**config.mk**
```make
export PLATFORM = ihp-sg13g2
export DESIGN_NAME = alu_operand_stage_flat
export DESIGN_NICKNAME = d
export VERILOG_FILES = /design/src/rtl/alu_operand_stage_if.sv /design/src/rtl/alu_operand_stage.sv /design/src/flat_wrapper.sv
export SDC_FILE = /design/constraint.sdc
export NUM_CORES = 1
export LEC_CHECK = 0
export ABC_AREA = 0
export CAP_MARGIN = 25
export CORE_MARGIN = 24
export CORE_UTILIZATION = 39
export CTS_CLUSTER_SIZE = 6
export DETAILED_ROUTE_END_ITERATION = 8
export DONT_BUFFER_PORTS = 1
export SLEW_MARGIN = 20
export SYNTH_ARGS = -nofsm -noshare
export SYNTH_HDL_FRONTEND = slang
export SYNTH_SLANG_ARGS = --single-unit
```
**constraint.sdc**
```tcl
create_clock -name CLK -period 2.4 [get_ports CLK]
set_input_delay 0.12 -clock CLK [delete_from_list [all_inputs] [get_ports CLK]]
set_output_delay 0.12 -clock CLK [all_outputs]
set_load 0.01 [all_outputs]
```
**src/rtl/alu_operand_stage_if.sv**
```systemverilog
// alu_operand_stage_if: ID request, EX/WB forwarding sources and registered operand outputs of the operand stage
interface alu_operand_stage_if #(
  parameter int WIDTH  = 32,
  parameter int SA_W   = 5,
  parameter int ADDR_W = 5,
  parameter int CNT_W  = 16
);
  logic              in_valid;
  logic              in_ready;
  logic              ALUSrcA;
  logic              ALUSrcB;
  logic [WIDTH-1:0]  ReadData1;
  logic [WIDTH-1:0]  ReadData2;
  logic [ADDR_W-1:0] rs_addr;
  logic [ADDR_W-1:0] rt_addr;
  logic [SA_W-1:0]   sa;
  logic [WIDTH-1:0]  exten;
  logic              ex_wr_en;
  logic              wb_wr_en;
  logic [ADDR_W-1:0] ex_wr_addr;
  logic [ADDR_W-1:0] wb_wr_addr;
  logic [WIDTH-1:0]  ex_wr_data;
  logic [WIDTH-1:0]  wb_wr_data;
  logic              out_valid;
  logic              out_ready;
  logic [WIDTH-1:0]  rega;
  logic [WIDTH-1:0]  regb;
  logic [WIDTH-1:0]  store_data;
  logic [CNT_W-1:0]  fwd_count;
  modport slave (
    input  in_valid, ALUSrcA, ALUSrcB, ReadData1, ReadData2, rs_addr, rt_addr, sa, exten,
           ex_wr_en, wb_wr_en, ex_wr_addr, wb_wr_addr, ex_wr_data, wb_wr_data, out_ready,
    output in_ready, out_valid, rega, regb, store_data, fwd_count
  );
  modport master (
    output in_valid, ALUSrcA, ALUSrcB, ReadData1, ReadData2, rs_addr, rt_addr, sa, exten,
           ex_wr_en, wb_wr_en, ex_wr_addr, wb_wr_addr, ex_wr_data, wb_wr_data, out_ready,
    input  in_ready, out_valid, rega, regb, store_data, fwd_count
  );
endinterface

```
**src/rtl/alu_operand_stage.sv**
```systemverilog
// alu_operand_stage: registered ALU operand select with EX/WB forwarding (macro ALU_OPERAND_FWD_EN) and a one-entry valid/ready output
module alu_operand_stage #(
  parameter int WIDTH  = 32,
  parameter int SA_W   = 5,
  parameter int ADDR_W = 5,
  parameter int CNT_W  = 16
) (
  input logic CLK,
  input logic Reset,
  alu_operand_stage_if.slave bus
);
  logic [WIDTH-1:0] rs_res, rt_res;
  logic             fwd_hit, acc;
  logic             valid_q, valid_d;
  logic [WIDTH-1:0] rega_q, rega_d, regb_q, regb_d, store_q, store_d;
  logic [CNT_W-1:0] cnt_q, cnt_d;
`ifdef ALU_OPERAND_FWD_EN
  logic rs_ex, rs_wb, rt_ex, rt_wb;
  assign rs_ex = bus.ex_wr_en && bus.ex_wr_addr == bus.rs_addr && |bus.rs_addr;
  assign rs_wb = bus.wb_wr_en && bus.wb_wr_addr == bus.rs_addr && |bus.rs_addr;
  assign rt_ex = bus.ex_wr_en && bus.ex_wr_addr == bus.rt_addr && |bus.rt_addr;
  assign rt_wb = bus.wb_wr_en && bus.wb_wr_addr == bus.rt_addr && |bus.rt_addr;
  assign rs_res = rs_ex ? bus.ex_wr_data : rs_wb ? bus.wb_wr_data : bus.ReadData1;
  assign rt_res = rt_ex ? bus.ex_wr_data : rt_wb ? bus.wb_wr_data : bus.ReadData2;
  // rt always reaches store_data, so an rt forward counts even when B takes the immediate
  assign fwd_hit = (!bus.ALUSrcA && (rs_ex || rs_wb)) || rt_ex || rt_wb;
`else
  logic fwd_unused;
  assign fwd_unused = ^{bus.ex_wr_en, bus.wb_wr_en, bus.ex_wr_addr, bus.wb_wr_addr,
                        bus.ex_wr_data, bus.wb_wr_data, bus.rs_addr, bus.rt_addr};
  assign rs_res  = bus.ReadData1;
  assign rt_res  = bus.ReadData2;
  assign fwd_hit = 1'b0;
`endif
  assign bus.in_ready   = !valid_q || bus.out_ready;
  assign acc            = bus.in_valid && bus.in_ready;
  assign bus.out_valid  = valid_q;
  assign bus.rega       = rega_q;
  assign bus.regb       = regb_q;
  assign bus.store_data = store_q;
  assign bus.fwd_count  = cnt_q;
  // next state: load on accept, drop valid on drain-only, otherwise hold
  always_comb begin
    valid_d = acc || (valid_q && !bus.out_ready);
    rega_d  = acc ? (bus.ALUSrcA ? {{(WIDTH-SA_W){1'b0}}, bus.sa} : rs_res) : rega_q;
    regb_d  = acc ? (bus.ALUSrcB ? bus.exten : rt_res) : regb_q;
    store_d = acc ? rt_res : store_q;
    cnt_d   = (acc && fwd_hit && !(&cnt_q)) ? cnt_q + 1'b1 : cnt_q;
  end
  // output register with asynchronous clear
  always_ff @(posedge CLK or posedge Reset) begin
    if (Reset) begin
      valid_q <= 1'b0;
      rega_q  <= '0;
      regb_q  <= '0;
      store_q <= '0;
      cnt_q   <= '0;
    end else begin
      valid_q <= valid_d;
      rega_q  <= rega_d;
      regb_q  <= regb_d;
      store_q <= store_d;
      cnt_q   <= cnt_d;
    end
  end
endmodule

```
**src/flat_wrapper.sv**
```systemverilog
// flat-port wrapper written by rule: the top's interface ports become plain ports
module alu_operand_stage_flat 
#(
  parameter int WIDTH  = 32,
  parameter int SA_W   = 5,
  parameter int ADDR_W = 5,
  parameter int CNT_W  = 16
)
  (CLK, Reset, bus_in_valid, bus_ALUSrcA, bus_ALUSrcB, bus_ReadData1, bus_ReadData2, bus_rs_addr, bus_rt_addr, bus_sa, bus_exten, bus_ex_wr_en, bus_wb_wr_en, bus_ex_wr_addr, bus_wb_wr_addr, bus_ex_wr_data, bus_wb_wr_data, bus_out_ready, bus_in_ready, bus_out_valid, bus_rega, bus_regb, bus_store_data, bus_fwd_count);
  alu_operand_stage_if #(.WIDTH(WIDTH), .SA_W(SA_W), .ADDR_W(ADDR_W), .CNT_W(CNT_W)) bus_i ();
  input logic CLK;
  input logic Reset;
  input wire logic [$bits(bus_i.in_valid)-1:0] bus_in_valid;
  input wire logic [$bits(bus_i.ALUSrcA)-1:0] bus_ALUSrcA;
  input wire logic [$bits(bus_i.ALUSrcB)-1:0] bus_ALUSrcB;
  input wire logic [$bits(bus_i.ReadData1)-1:0] bus_ReadData1;
  input wire logic [$bits(bus_i.ReadData2)-1:0] bus_ReadData2;
  input wire logic [$bits(bus_i.rs_addr)-1:0] bus_rs_addr;
  input wire logic [$bits(bus_i.rt_addr)-1:0] bus_rt_addr;
  input wire logic [$bits(bus_i.sa)-1:0] bus_sa;
  input wire logic [$bits(bus_i.exten)-1:0] bus_exten;
  input wire logic [$bits(bus_i.ex_wr_en)-1:0] bus_ex_wr_en;
  input wire logic [$bits(bus_i.wb_wr_en)-1:0] bus_wb_wr_en;
  input wire logic [$bits(bus_i.ex_wr_addr)-1:0] bus_ex_wr_addr;
  input wire logic [$bits(bus_i.wb_wr_addr)-1:0] bus_wb_wr_addr;
  input wire logic [$bits(bus_i.ex_wr_data)-1:0] bus_ex_wr_data;
  input wire logic [$bits(bus_i.wb_wr_data)-1:0] bus_wb_wr_data;
  input wire logic [$bits(bus_i.out_ready)-1:0] bus_out_ready;
  output wire logic [$bits(bus_i.in_ready)-1:0] bus_in_ready;
  output wire logic [$bits(bus_i.out_valid)-1:0] bus_out_valid;
  output wire logic [$bits(bus_i.rega)-1:0] bus_rega;
  output wire logic [$bits(bus_i.regb)-1:0] bus_regb;
  output wire logic [$bits(bus_i.store_data)-1:0] bus_store_data;
  output wire logic [$bits(bus_i.fwd_count)-1:0] bus_fwd_count;
  assign bus_i.in_valid = bus_in_valid;
  assign bus_i.ALUSrcA = bus_ALUSrcA;
  assign bus_i.ALUSrcB = bus_ALUSrcB;
  assign bus_i.ReadData1 = bus_ReadData1;
  assign bus_i.ReadData2 = bus_ReadData2;
  assign bus_i.rs_addr = bus_rs_addr;
  assign bus_i.rt_addr = bus_rt_addr;
  assign bus_i.sa = bus_sa;
  assign bus_i.exten = bus_exten;
  assign bus_i.ex_wr_en = bus_ex_wr_en;
  assign bus_i.wb_wr_en = bus_wb_wr_en;
  assign bus_i.ex_wr_addr = bus_ex_wr_addr;
  assign bus_i.wb_wr_addr = bus_wb_wr_addr;
  assign bus_i.ex_wr_data = bus_ex_wr_data;
  assign bus_i.wb_wr_data = bus_wb_wr_data;
  assign bus_i.out_ready = bus_out_ready;
  assign bus_in_ready = bus_i.in_ready;
  assign bus_out_valid = bus_i.out_valid;
  assign bus_rega = bus_i.rega;
  assign bus_regb = bus_i.regb;
  assign bus_store_data = bus_i.store_data;
  assign bus_fwd_count = bus_i.fwd_count;
  alu_operand_stage #(.WIDTH(WIDTH), .SA_W(SA_W), .ADDR_W(ADDR_W), .CNT_W(CNT_W)) u_core (.CLK(CLK), .Reset(Reset), .bus(bus_i));
endmodule
```
==> flow_metrics.py, run 1 <==
metrics = {
    "synthesis": {
        "synth_area_um2": 8030,
        "ys_seq_area_share_pct": 59.2,
        "synth_seq_cells": 97,
        "synth.area.top_cells": "dfrbpq_1 59%, mux2_1 29%, nor2b_1 3.1%",
        "synth_cell_types": 14,
        "synth_top_area_share_pct": 59.2,
        "syn_inst": 297,
        "synth-warning-count": 1,
        "avgSynthCellArea_um2": 27.0,
        "yosysTopAreaCell": "dfrbpq_1",
    },
    "critical_path": {
        "cp.required_ps": 2570,
        "crit_fanout": 8,
        "cp-end-kind": "flip-flop",
        "path_class": "reg2reg",
        "r2r-start": "u_core.bus.out_valid",
        "worstPathArrival_ps": 1520,
        "startpoint_type": "flip-flop",
        "startpoint": "u_core.bus.out_valid",
    },
    "clock_network": {
        "cts_sinks": 97,
        "cts-hold-fix-buffers": 34,
        "clkTransAtPathRegs_ps": 30,
        "cts_buffer_depth": 2,
        "htreeDepth": 4,
        "cts_setup_buffers": 0,
        "cts_tree": "built",
        "cts_buffers": 17,
        "ctsResizeCount": 0,
        "root_buffer": "buf_8",
        "clk_latency_ps": 300,
    },
    "pwr": {
        "internal-power_w": 0.00371,
        "pwr-share-comb_pct": 7.7,
        "ir_worst_vdd_uv": 3100,
        "switchingPower_w": 0.000785,
        "swShare_pct": 17.5,
        "power_leakage_nw": 741,
        "powerDensity_nw_per_um2": 471,
        "fin_total_pwr_w": 0.00450,
        "clkPwrFrac_pct": 33.6,
        "seq_power_share_pct": 58.7,
    },
    "floorplanning": {
        "design.portCount": 307,
        "fp.dieH_um": 191,
        "start_util_pct": 40.1,
        "die_area_um2": 36700,
        "core_um2": 20000,
        "rows": 37,
        "fp.dieW_um": 191,
        "taps": 0,
    },
    "layout": {
        "nets": 579,
        "drive_gt1_share_pct": 6.27,
        "area_delta_synth_final_pct": 19.1,
        "final_common_cell": "mux2_1",
        "antenna_cells": 0,
        "layout.cells.non_filler": 399,
        "n_fill_cell": 1055,
        "final_cell_mix": "127 x mux2_1, 97 x dfrbpq_1, 55 x dlygate4sd3_1",
    },
    "sta": {
        "max_slew_margin_pct": 91.0,
        "slew_violations": 0,
        "setup_viol": 0,
        "whs_ps": 31.0,
        "tightest_slew_ps": 225,
        "period_share_pct": 56.5,
        "hold_viol_final": 0,
        "fmax_mhz": 737,
        "fin_ws_ps": 1040,
        "drv_fanout": 1,
        "min_period_ps": 1360,
        "rsz0062_at_grt": "false",
        "skew_ps": 5.59,
        "setup_tns_ps": 0,
    },
    "grt": {
        "grt_busiest_layer": "Metal2",
        "grtUsageTotal_pct": 6.48,
        "antenna_found_initial": 0,
        "overflow": 0,
        "grt_pass1_wl_mm": 24.9,
        "use_metal3_pct": 11.9,
        "grt_max_degree": 33,
        "metal2_usage_pct": 14.2,
        "metal4_usage_pct": 0,
        "grt_pass1_vias": 2752,
    },
    "route": {
        "drt_iter0_markers": 89,
        "wl_metal3_mm": 9.17,
        "final_antenna_net_count": 0,
        "wirelength_mm": 18.3,
        "drc": 0,
        "dr.pass1.iters": 4,
        "vias": 2479,
        "detail_route.wl_per_cell_um": 45.8,
        "via_per_inst": 6.21,
        "wl_metal2_mm": 9.04,
        "wl_metal4_um": 20,
    },
    "placement": {
        "dp_slack_ps": 1010,
        "dp_cells": 308,
        "io_buffers": 0,
        "gp_congestion": 0.607,
        "hpwl_mm": 14.0,
    },
    "run_status": {
        "violations": "fanout limit",
        "outcome": "complete, but fails checks",
    },
    "hold_path": {
        "worstHoldStart": "bus_ReadData1[15]",
        "min_path_type": "in2reg",
    },
    "run": {
        "drv_cap": 0,
    },
}
==> worst paths after layout <==
path	endpoint	slack [ps]	cells past startpoint
worst max-delay path	u_core.bus.store_data[0]	1040	5
worst min-delay path	u_core.bus.rega[15]	30	2
worst max register to register	u_core.bus.store_data[0]	1040	5
worst min register to register	u_core.bus.regb[26]	350	1
max in group asynchronous	u_core.bus.regb[27]	1650	4
min in group asynchronous	u_core.bus.store_data[20]	190	2
==> final cells by class <==
cell class / count / area [um2] / area share, %
multi-input combinational: 163 / 2700 / 28.3
clock buffer: 17 / 749 / 7.84
sequential: 97 / 4750 / 49.7
inverter: 1 / 5.44 / 0.0569
clock inverter: 15 / 81.6 / 0.854
tie: 16 / 116 / 1.21
timing repair buffer: 90 / 1150 / 12.1
==> per-layer routing <==
layer / part of all wire, % / vias up
Metal1: - / 1273
Metal2: 49 / 1198
Metal3: 50 / 6
Metal4: 0.11 / 2
Metal5: 0.25 / -
==> worst max-delay path, cell delays in order, from the launching register on <==
cell and delay, ps:
dfrbpq_1 250, nand2b_2 140, nand2_2 120, buf_1 230
buf_1 260, mux2_1 220
==> state kept, by name (all words and copies together), names as in the netlist <==
name and count:
u_core.bus.rega 32, u_core.bus.regb 32, u_core.bus.store_data 32, u_core.bus.out_valid 1
==> power by group through the flow <==
| stage | Combinational (W) | Sequential (W) | Clock [W] |
|---|---|---|---|
| 2_1_floorplan | 0.000296 | 0.00259 | 0 |
| 3_3_place_gp | 0.000274 | 0.00267 | 0 |
| 3_5_place_dp | 0.000281 | 0.00267 | 0 |
| 4_1_cts | 0.000320 | 0.00265 | 0.00155 |
| 5_1_grt | 0.000371 | 0.00267 | 0.00161 |
| 6_report | 0.000344 | 0.00264 | 0.00151 |
==> synth_stat cells (all sizes together) <==
master and n:
nand2b 2, tielo 1, nand2 1, nor2b 27, inv 1, mux2 133, dfrbpq 97, buf 35
==> cells by family (layout without fill, tap and decap cells) <==
group                  after synthesis  count (layout)  share of synthesized area, %
multiplexers                       133             133                          30.2
AND/OR/NAND/NOR                     30              30                          3.48
flip-flops                          97              97                          59.2
buffers and inverters               36             123                          7.01
other                                1              16                        0.0904
==> per-stage QoR <==
step	area, um2	utilization (%)
floorplan	8130	-
global placement	7800	39.0
detailed placement	7800	39.0
CTS	9190	45.9
global route	9560	47.8
finish	9560	47.8
(Power assumes the default switching activity.)
==> run 2, diff against run 1 <==
==> constraint.sdc (replaced) <==
create_clock -name CLK -period 1.2 [get_ports CLK]
set_input_delay 0.06 -clock CLK [delete_from_list [all_inputs] [get_ports CLK]]
set_output_delay 0.06 -clock CLK [all_outputs]
set_load 0.01 [all_outputs]
==> flow_metrics.py, run 2 (synthesis gave the netlist of run 1 again) <==
metrics = {
    "sta": {
        "min_period_ps": 1100,
        "setup_viol": 0,
        "rsz0062_at_grt": "false",
        "hold_viol_final": 1,
        "setup_tns_ps": 0,
        "whs_ps": -0.420,
        "tightest_slew_ps": 247,
        "period_share_pct": 91.5,
        "skew_ps": 2.06,
        "max_slew_margin_pct": 90.2,
        "drv_fanout": 1,
        "fmax_mhz": 910,
        "slew_violations": 0,
    },
    "hold_path": {
        "min_path_type": "in2reg",
        "worstHoldStart": "bus_ALUSrcB",
        "hold_depth": 2,
    },
    "layout": {
        "final_cell_mix": "127 x mux2_1, 107 x dlygate4sd3_1, 97 x dfrbpq_1",
        "final_common_cell": "mux2_1",
        "area_delta_synth_final_pct": 30.9,
        "drive_gt1_share_pct": 7.44,
        "nets": 637,
        "antenna_cells": 0,
        "layout.cells.non_filler": 457,
    },
    "critical_path": {
        "crit_fanout": 8,
        "critPathTopFamily": "buffers and inverters",
        "worstPathArrival_ps": 1270,
        "critical-path-slowest-cell": "mux2_2",
        "startpoint": "u_core.bus.out_valid",
        "path_class": "reg2reg",
        "r2r-start": "u_core.bus.out_valid",
        "path_depth": 5,
        "cp.required_ps": 1370,
        "rrSetupSlack_ps": 100,
        "slowest_delay_ps": 230,
        "r2r_cells": 5,
        "crit_chain": "nand2b_2 -> nand2_2 -> buf_8 -> buf_1 -> mux2_2",
        "cp-end-kind": "flip-flop",
        "critical_path_buf_inv_count": 2,
        "startpoint_type": "flip-flop",
    },
    "route": {
        "drc": 0,
        "via_per_inst": 5.98,
        "final_antenna_net_count": 0,
        "wirelength_mm": 19.8,
        "vias": 2733,
        "detail_route.wl_per_cell_um": 43.3,
        "dr.pass1.iters": 4,
        "drt_iter0_markers": 116,
    },
    "placement": {
        "io_buffers": 0,
        "gp_congestion": 0.594,
        "hpwl_mm": 14.3,
        "dp_cells": 314,
    },
    "floorplanning": {
        "fp.dieW_um": 191,
        "core_um2": 20000,
        "die_area_um2": 36700,
        "design.portCount": 307,
        "rows": 37,
        "fp.dieH_um": 191,
        "start_util_pct": 40.1,
        "taps": 0,
    },
    "grt": {
        "grt_pass1_vias": 3109,
        "grtUsageTotal_pct": 7.13,
        "grt_max_degree": 33,
        "grt_pass1_wl_mm": 27.8,
        "overflow": 0,
        "antenna_found_initial": 0,
    },
    "clock_network": {
        "cts_buffer_depth": 2,
        "cts_tree": "built",
        "clk_latency_ps": 290,
        "htreeDepth": 4,
        "cts_setup_buffers": 0,
        "root_buffer": "buf_8",
        "clkTransAtPathRegs_ps": 30,
        "cts-hold-fix-buffers": 101,
        "cts_sinks": 97,
        "cts_buffers": 17,
        "ctsResizeCount": 0,
    },
    "run_status": {
        "outcome": "complete, but fails checks",
        "violations": "hold timing, fanout limit",
    },
    "run": {
        "drv_cap": 0,
    },
    "pwr": {
        "ir_worst_vdd_uv": 8950,
        "power_leakage_nw": 707,
        "powerDensity_nw_per_um2": 871,
    },
}
## run 2: per-stage QoR
step	worst slack [ps]	total power (W)	hold WS, ps	util (%)	instance area [um2]
after floorplan	84.5	0.00577	157	-	8140
after global placement	114	0.00590	161	39.5	7900
after detailed placement	83.3	0.00592	168	39.5	7900
after CTS	80.6	0.00919	-47.5	51.9	10400
after global routing	28.0	0.00945	1.73	52.5	10500
final	102	0.00915	-0.420	52.5	10500
## run 2: report_power, final
group	internal [W]	total [W]	switching (W)
Clock	0.00203	0.00303	0.000995
Sequential	0.00492	0.00528	0.000366
Combinational	0.000586	0.000841	0.000255
Total	0.00753	0.00915	0.00162
## run 2: layout make-up
cell class,instances,area (um2)
Clock buffer,17,749
Clock inverter,15,81.6
Fill cell,981,9500
Inverter,1,7.26
Multi-Input combinational cell,163,2700
Sequential cell,97,4750
Tie cell,16,116
Timing Repair Buffer,148,2090
## run 2: worst paths after layout
path	to
setup reg to reg	u_core.bus.regb[1]
max in group asynchronous	u_core.bus.rega[8]
hold / removal	u_core.bus.regb[18]
min in group asynchronous	u_core.bus.regb[24]
setup / recovery	u_core.bus.regb[1]
hold reg to reg	u_core.bus.rega[0]
## run 2: routing by layer
| layer | vias to the layer above | routed length, um | global-route usage [%] | part of all wire [%] |
|---|---|---|---|---|
| Metal1 | 1393 | - | - | - |
| Metal3 | 17 | 9130 | 11.8 | 46 |
| Metal5 | - | 0 | 0 | 0 |
| Metal2 | 1323 | 10600 | 17.2 | 54 |
| Metal4 | 0 | 66 | 0 | 0.33 |
## run 2: worst reg2reg max path: stages, from the launching register on
cell,delay (ps)
dfrbpq_1,200
nand2b_2,110
nand2_2,120
buf_8,110
buf_1,210
mux2_2,230
==> run 3, diff against run 2 <==
==> constraint.sdc (replaced) <==
create_clock -name CLK -period 1.03 [get_ports CLK]
set_input_delay 0.0515 -clock CLK [delete_from_list [all_inputs] [get_ports CLK]]
set_output_delay 0.0515 -clock CLK [all_outputs]
set_load 0.05 [all_outputs]
==> flow_metrics.py, run 3 (synthesis gave the netlist of run 1 again) <==
metrics = {
    "run_status": {
        "outcome": "complete, but fails checks",
        "violations": "fanout limit",
    },
    "sta": {
        "hold_viol_final": 0,
        "rsz0062_at_grt": "false",
        "slew_violations": 0,
        "fmax_mhz": 1020,
        "drv_fanout": 3,
        "period_share_pct": 95.1,
        "fin_ws_ps": 50.6,
        "setup_viol": 0,
        "max_slew_margin_pct": 84.8,
        "tightest_slew_ps": 380,
        "min_period_ps": 979,
        "skew_ps": 22.6,
        "setup_tns_ps": 0,
    },
    "critical_path": {
        "rrSetupSlack_ps": 100,
        "path_class": "in2reg",
        "crit_chain": "dlygate4sd3_1 -> buf_1 -> buf_2 -> buf_2 -> mux2_1 -> mux2_1",
        "cp.required_ps": 1220,
        "worstPathArrival_ps": 1170,
        "startpoint_type": "input pin",
        "cp-end-kind": "flip-flop",
        "crit_fanout": 8,
        "critical-path-slowest-cell": "dlygate4sd3_1",
        "slowest_delay_ps": 350,
        "critical_path_buf_inv_count": 4,
        "critPathTopFamily": "buffers and inverters",
    },
    "pwr": {
        "power_leakage_nw": 670,
        "powerDensity_nw_per_um2": 1050,
        "fin_total_pwr_w": 0.0117,
        "ir_worst_vdd_uv": 14900,
    },
    "grt": {
        "grtUsageTotal_pct": 7.21,
        "grt_pass1_wl_mm": 28.3,
        "metal4_usage_pct": 0,
        "use_metal3_pct": 12.3,
        "grt_pass1_vias": 3325,
        "antenna_found_initial": 0,
        "grt_busiest_layer": "Metal2",
        "metal2_usage_pct": 17.0,
        "overflow": 0,
        "grt_max_degree": 33,
    },
    "layout": {
        "drive_gt1_share_pct": 8.79,
        "final_area_um2": 11200,
        "final_common_cell": "mux2_1",
        "n_fill_cell": 953,
        "final_cell_mix": "127 x mux2_1, 111 x dlygate4sd3_1, 96 x dfrbpq_1",
        "nets": 715,
        "area_delta_synth_final_pct": 39.4,
        "antenna_cells": 0,
    },
    "floorplanning": {
        "fp.dieH_um": 191,
        "core_um2": 20000,
        "taps": 0,
        "rows": 37,
        "fp.dieW_um": 191,
        "design.portCount": 307,
        "start_util_pct": 40.1,
        "die_area_um2": 36700,
    },
    "route": {
        "wirelength_mm": 20.6,
        "vias": 2978,
        "dr.pass1.iters": 4,
        "drc": 0,
        "final_antenna_net_count": 0,
        "detail_route.wl_per_cell_um": 38.4,
        "via_per_inst": 5.57,
        "drt_iter0_markers": 142,
    },
    "clock_network": {
        "clk_latency_ps": 300,
        "cts_buffers": 17,
        "cts_buffer_depth": 2,
        "root_buffer": "buf_8",
        "htreeDepth": 4,
        "cts_setup_buffers": 0,
        "clkTransAtPathRegs_ps": 30,
        "cts_tree": "built",
        "cts_sinks": 97,
    },
    "placement": {
        "hpwl_mm": 14.4,
        "gp_congestion": 0.584,
        "io_buffers": 0,
        "dp_slack_ps": 108,
        "place_area_um2": 8500,
    },
    "hold_path": {
        "min_path_type": "in2reg",
    },
    "run": {
        "drv_cap": 0,
    },
}
run 3: cell count changes in the layout (fill, tap and decap cells not counted):
| cell | previous run | this run |
|---|---|---|
| buf_1 | 33 | 95 |
| buf_2 | 5 | 9 |
| buf_4 | 1 | 8 |
| buf_8 | 3 | 4 |
| dfrbpq_1 | 97 | 96 |
| dfrbpq_2 | 0 | 1 |
| dlygate4sd3_1 | 107 | 111 |
| inv_2 | 1 | 0 |
| inv_4 | 0 | 1 |
run 3: per-stage QoR:
step / utilization (%) / std cells / hold WS, ps
6_report: 55.9 / 535 / 4.58
5_1_grt: 55.9 / 535 / 14.2
4_1_cts: 54.9 / 520 / -72.0
3_5_place_dp: 42.5 / 387 / 152
3_3_place_gp: 42.5 / 387 / 152
2_1_floorplan: - / 312 / 148
run 3: area by class of cell:
type	instances	area, um2	share of cell area, %
multi-input cells	163	2700	24.2
inverters	1	10.9	0.0973
tie cells	16	116	1.04
clock buffers	17	749	6.70
flip-flops and latches	97	4750	42.5
repair buffers	226	2770	24.8
clock inverters	15	81.6	0.730
run 3: routing by layer:
| metal | wire length, um | up-vias |
|---|---|---|
| Metal1 | - | 1545 |
| Metal2 | 10600 | 1417 |
| Metal3 | 9900 | 16 |
| Metal4 | 92 | 0 |
| Metal5 | 0 | - |
run 3: power by group:
group	switching (W)	internal, W
logic	0.00120	0.000833
clock network	0.00116	0.00237
registers	0.000422	0.00573
run 3: worst register-to-register path, delay by kind of cell (launching register included):
kind / cells / stage delay [ps]
DFF: 1 / 190
buffers and inverters: 2 / 280
muxes: 1 / 200
and+or+nand+nor: 2 / 140
run 3: what timing repair did:
action	in CTS	in global routing
gates resized for setup	0	2
hold buffers	101	10
hold endpoints to repair	100	17
setup endpoints to repair	0	6
run 3: path summary, 6_finish.rpt:
check,startpoint,endpoint,depth (start not counted)
max,bus_ALUSrcA,u_core.bus.rega[0],6
min,bus_ALUSrcB,u_core.bus.regb[21],2
max reg2reg,u_core.bus.out_valid,u_core.bus.store_data[23],5
min reg2reg,u_core.bus.rega[28],u_core.bus.rega[28],1
max in group asynchronous,Reset,u_core.bus.rega[8],4
min in group asynchronous,Reset,u_core.bus.store_data[11],2
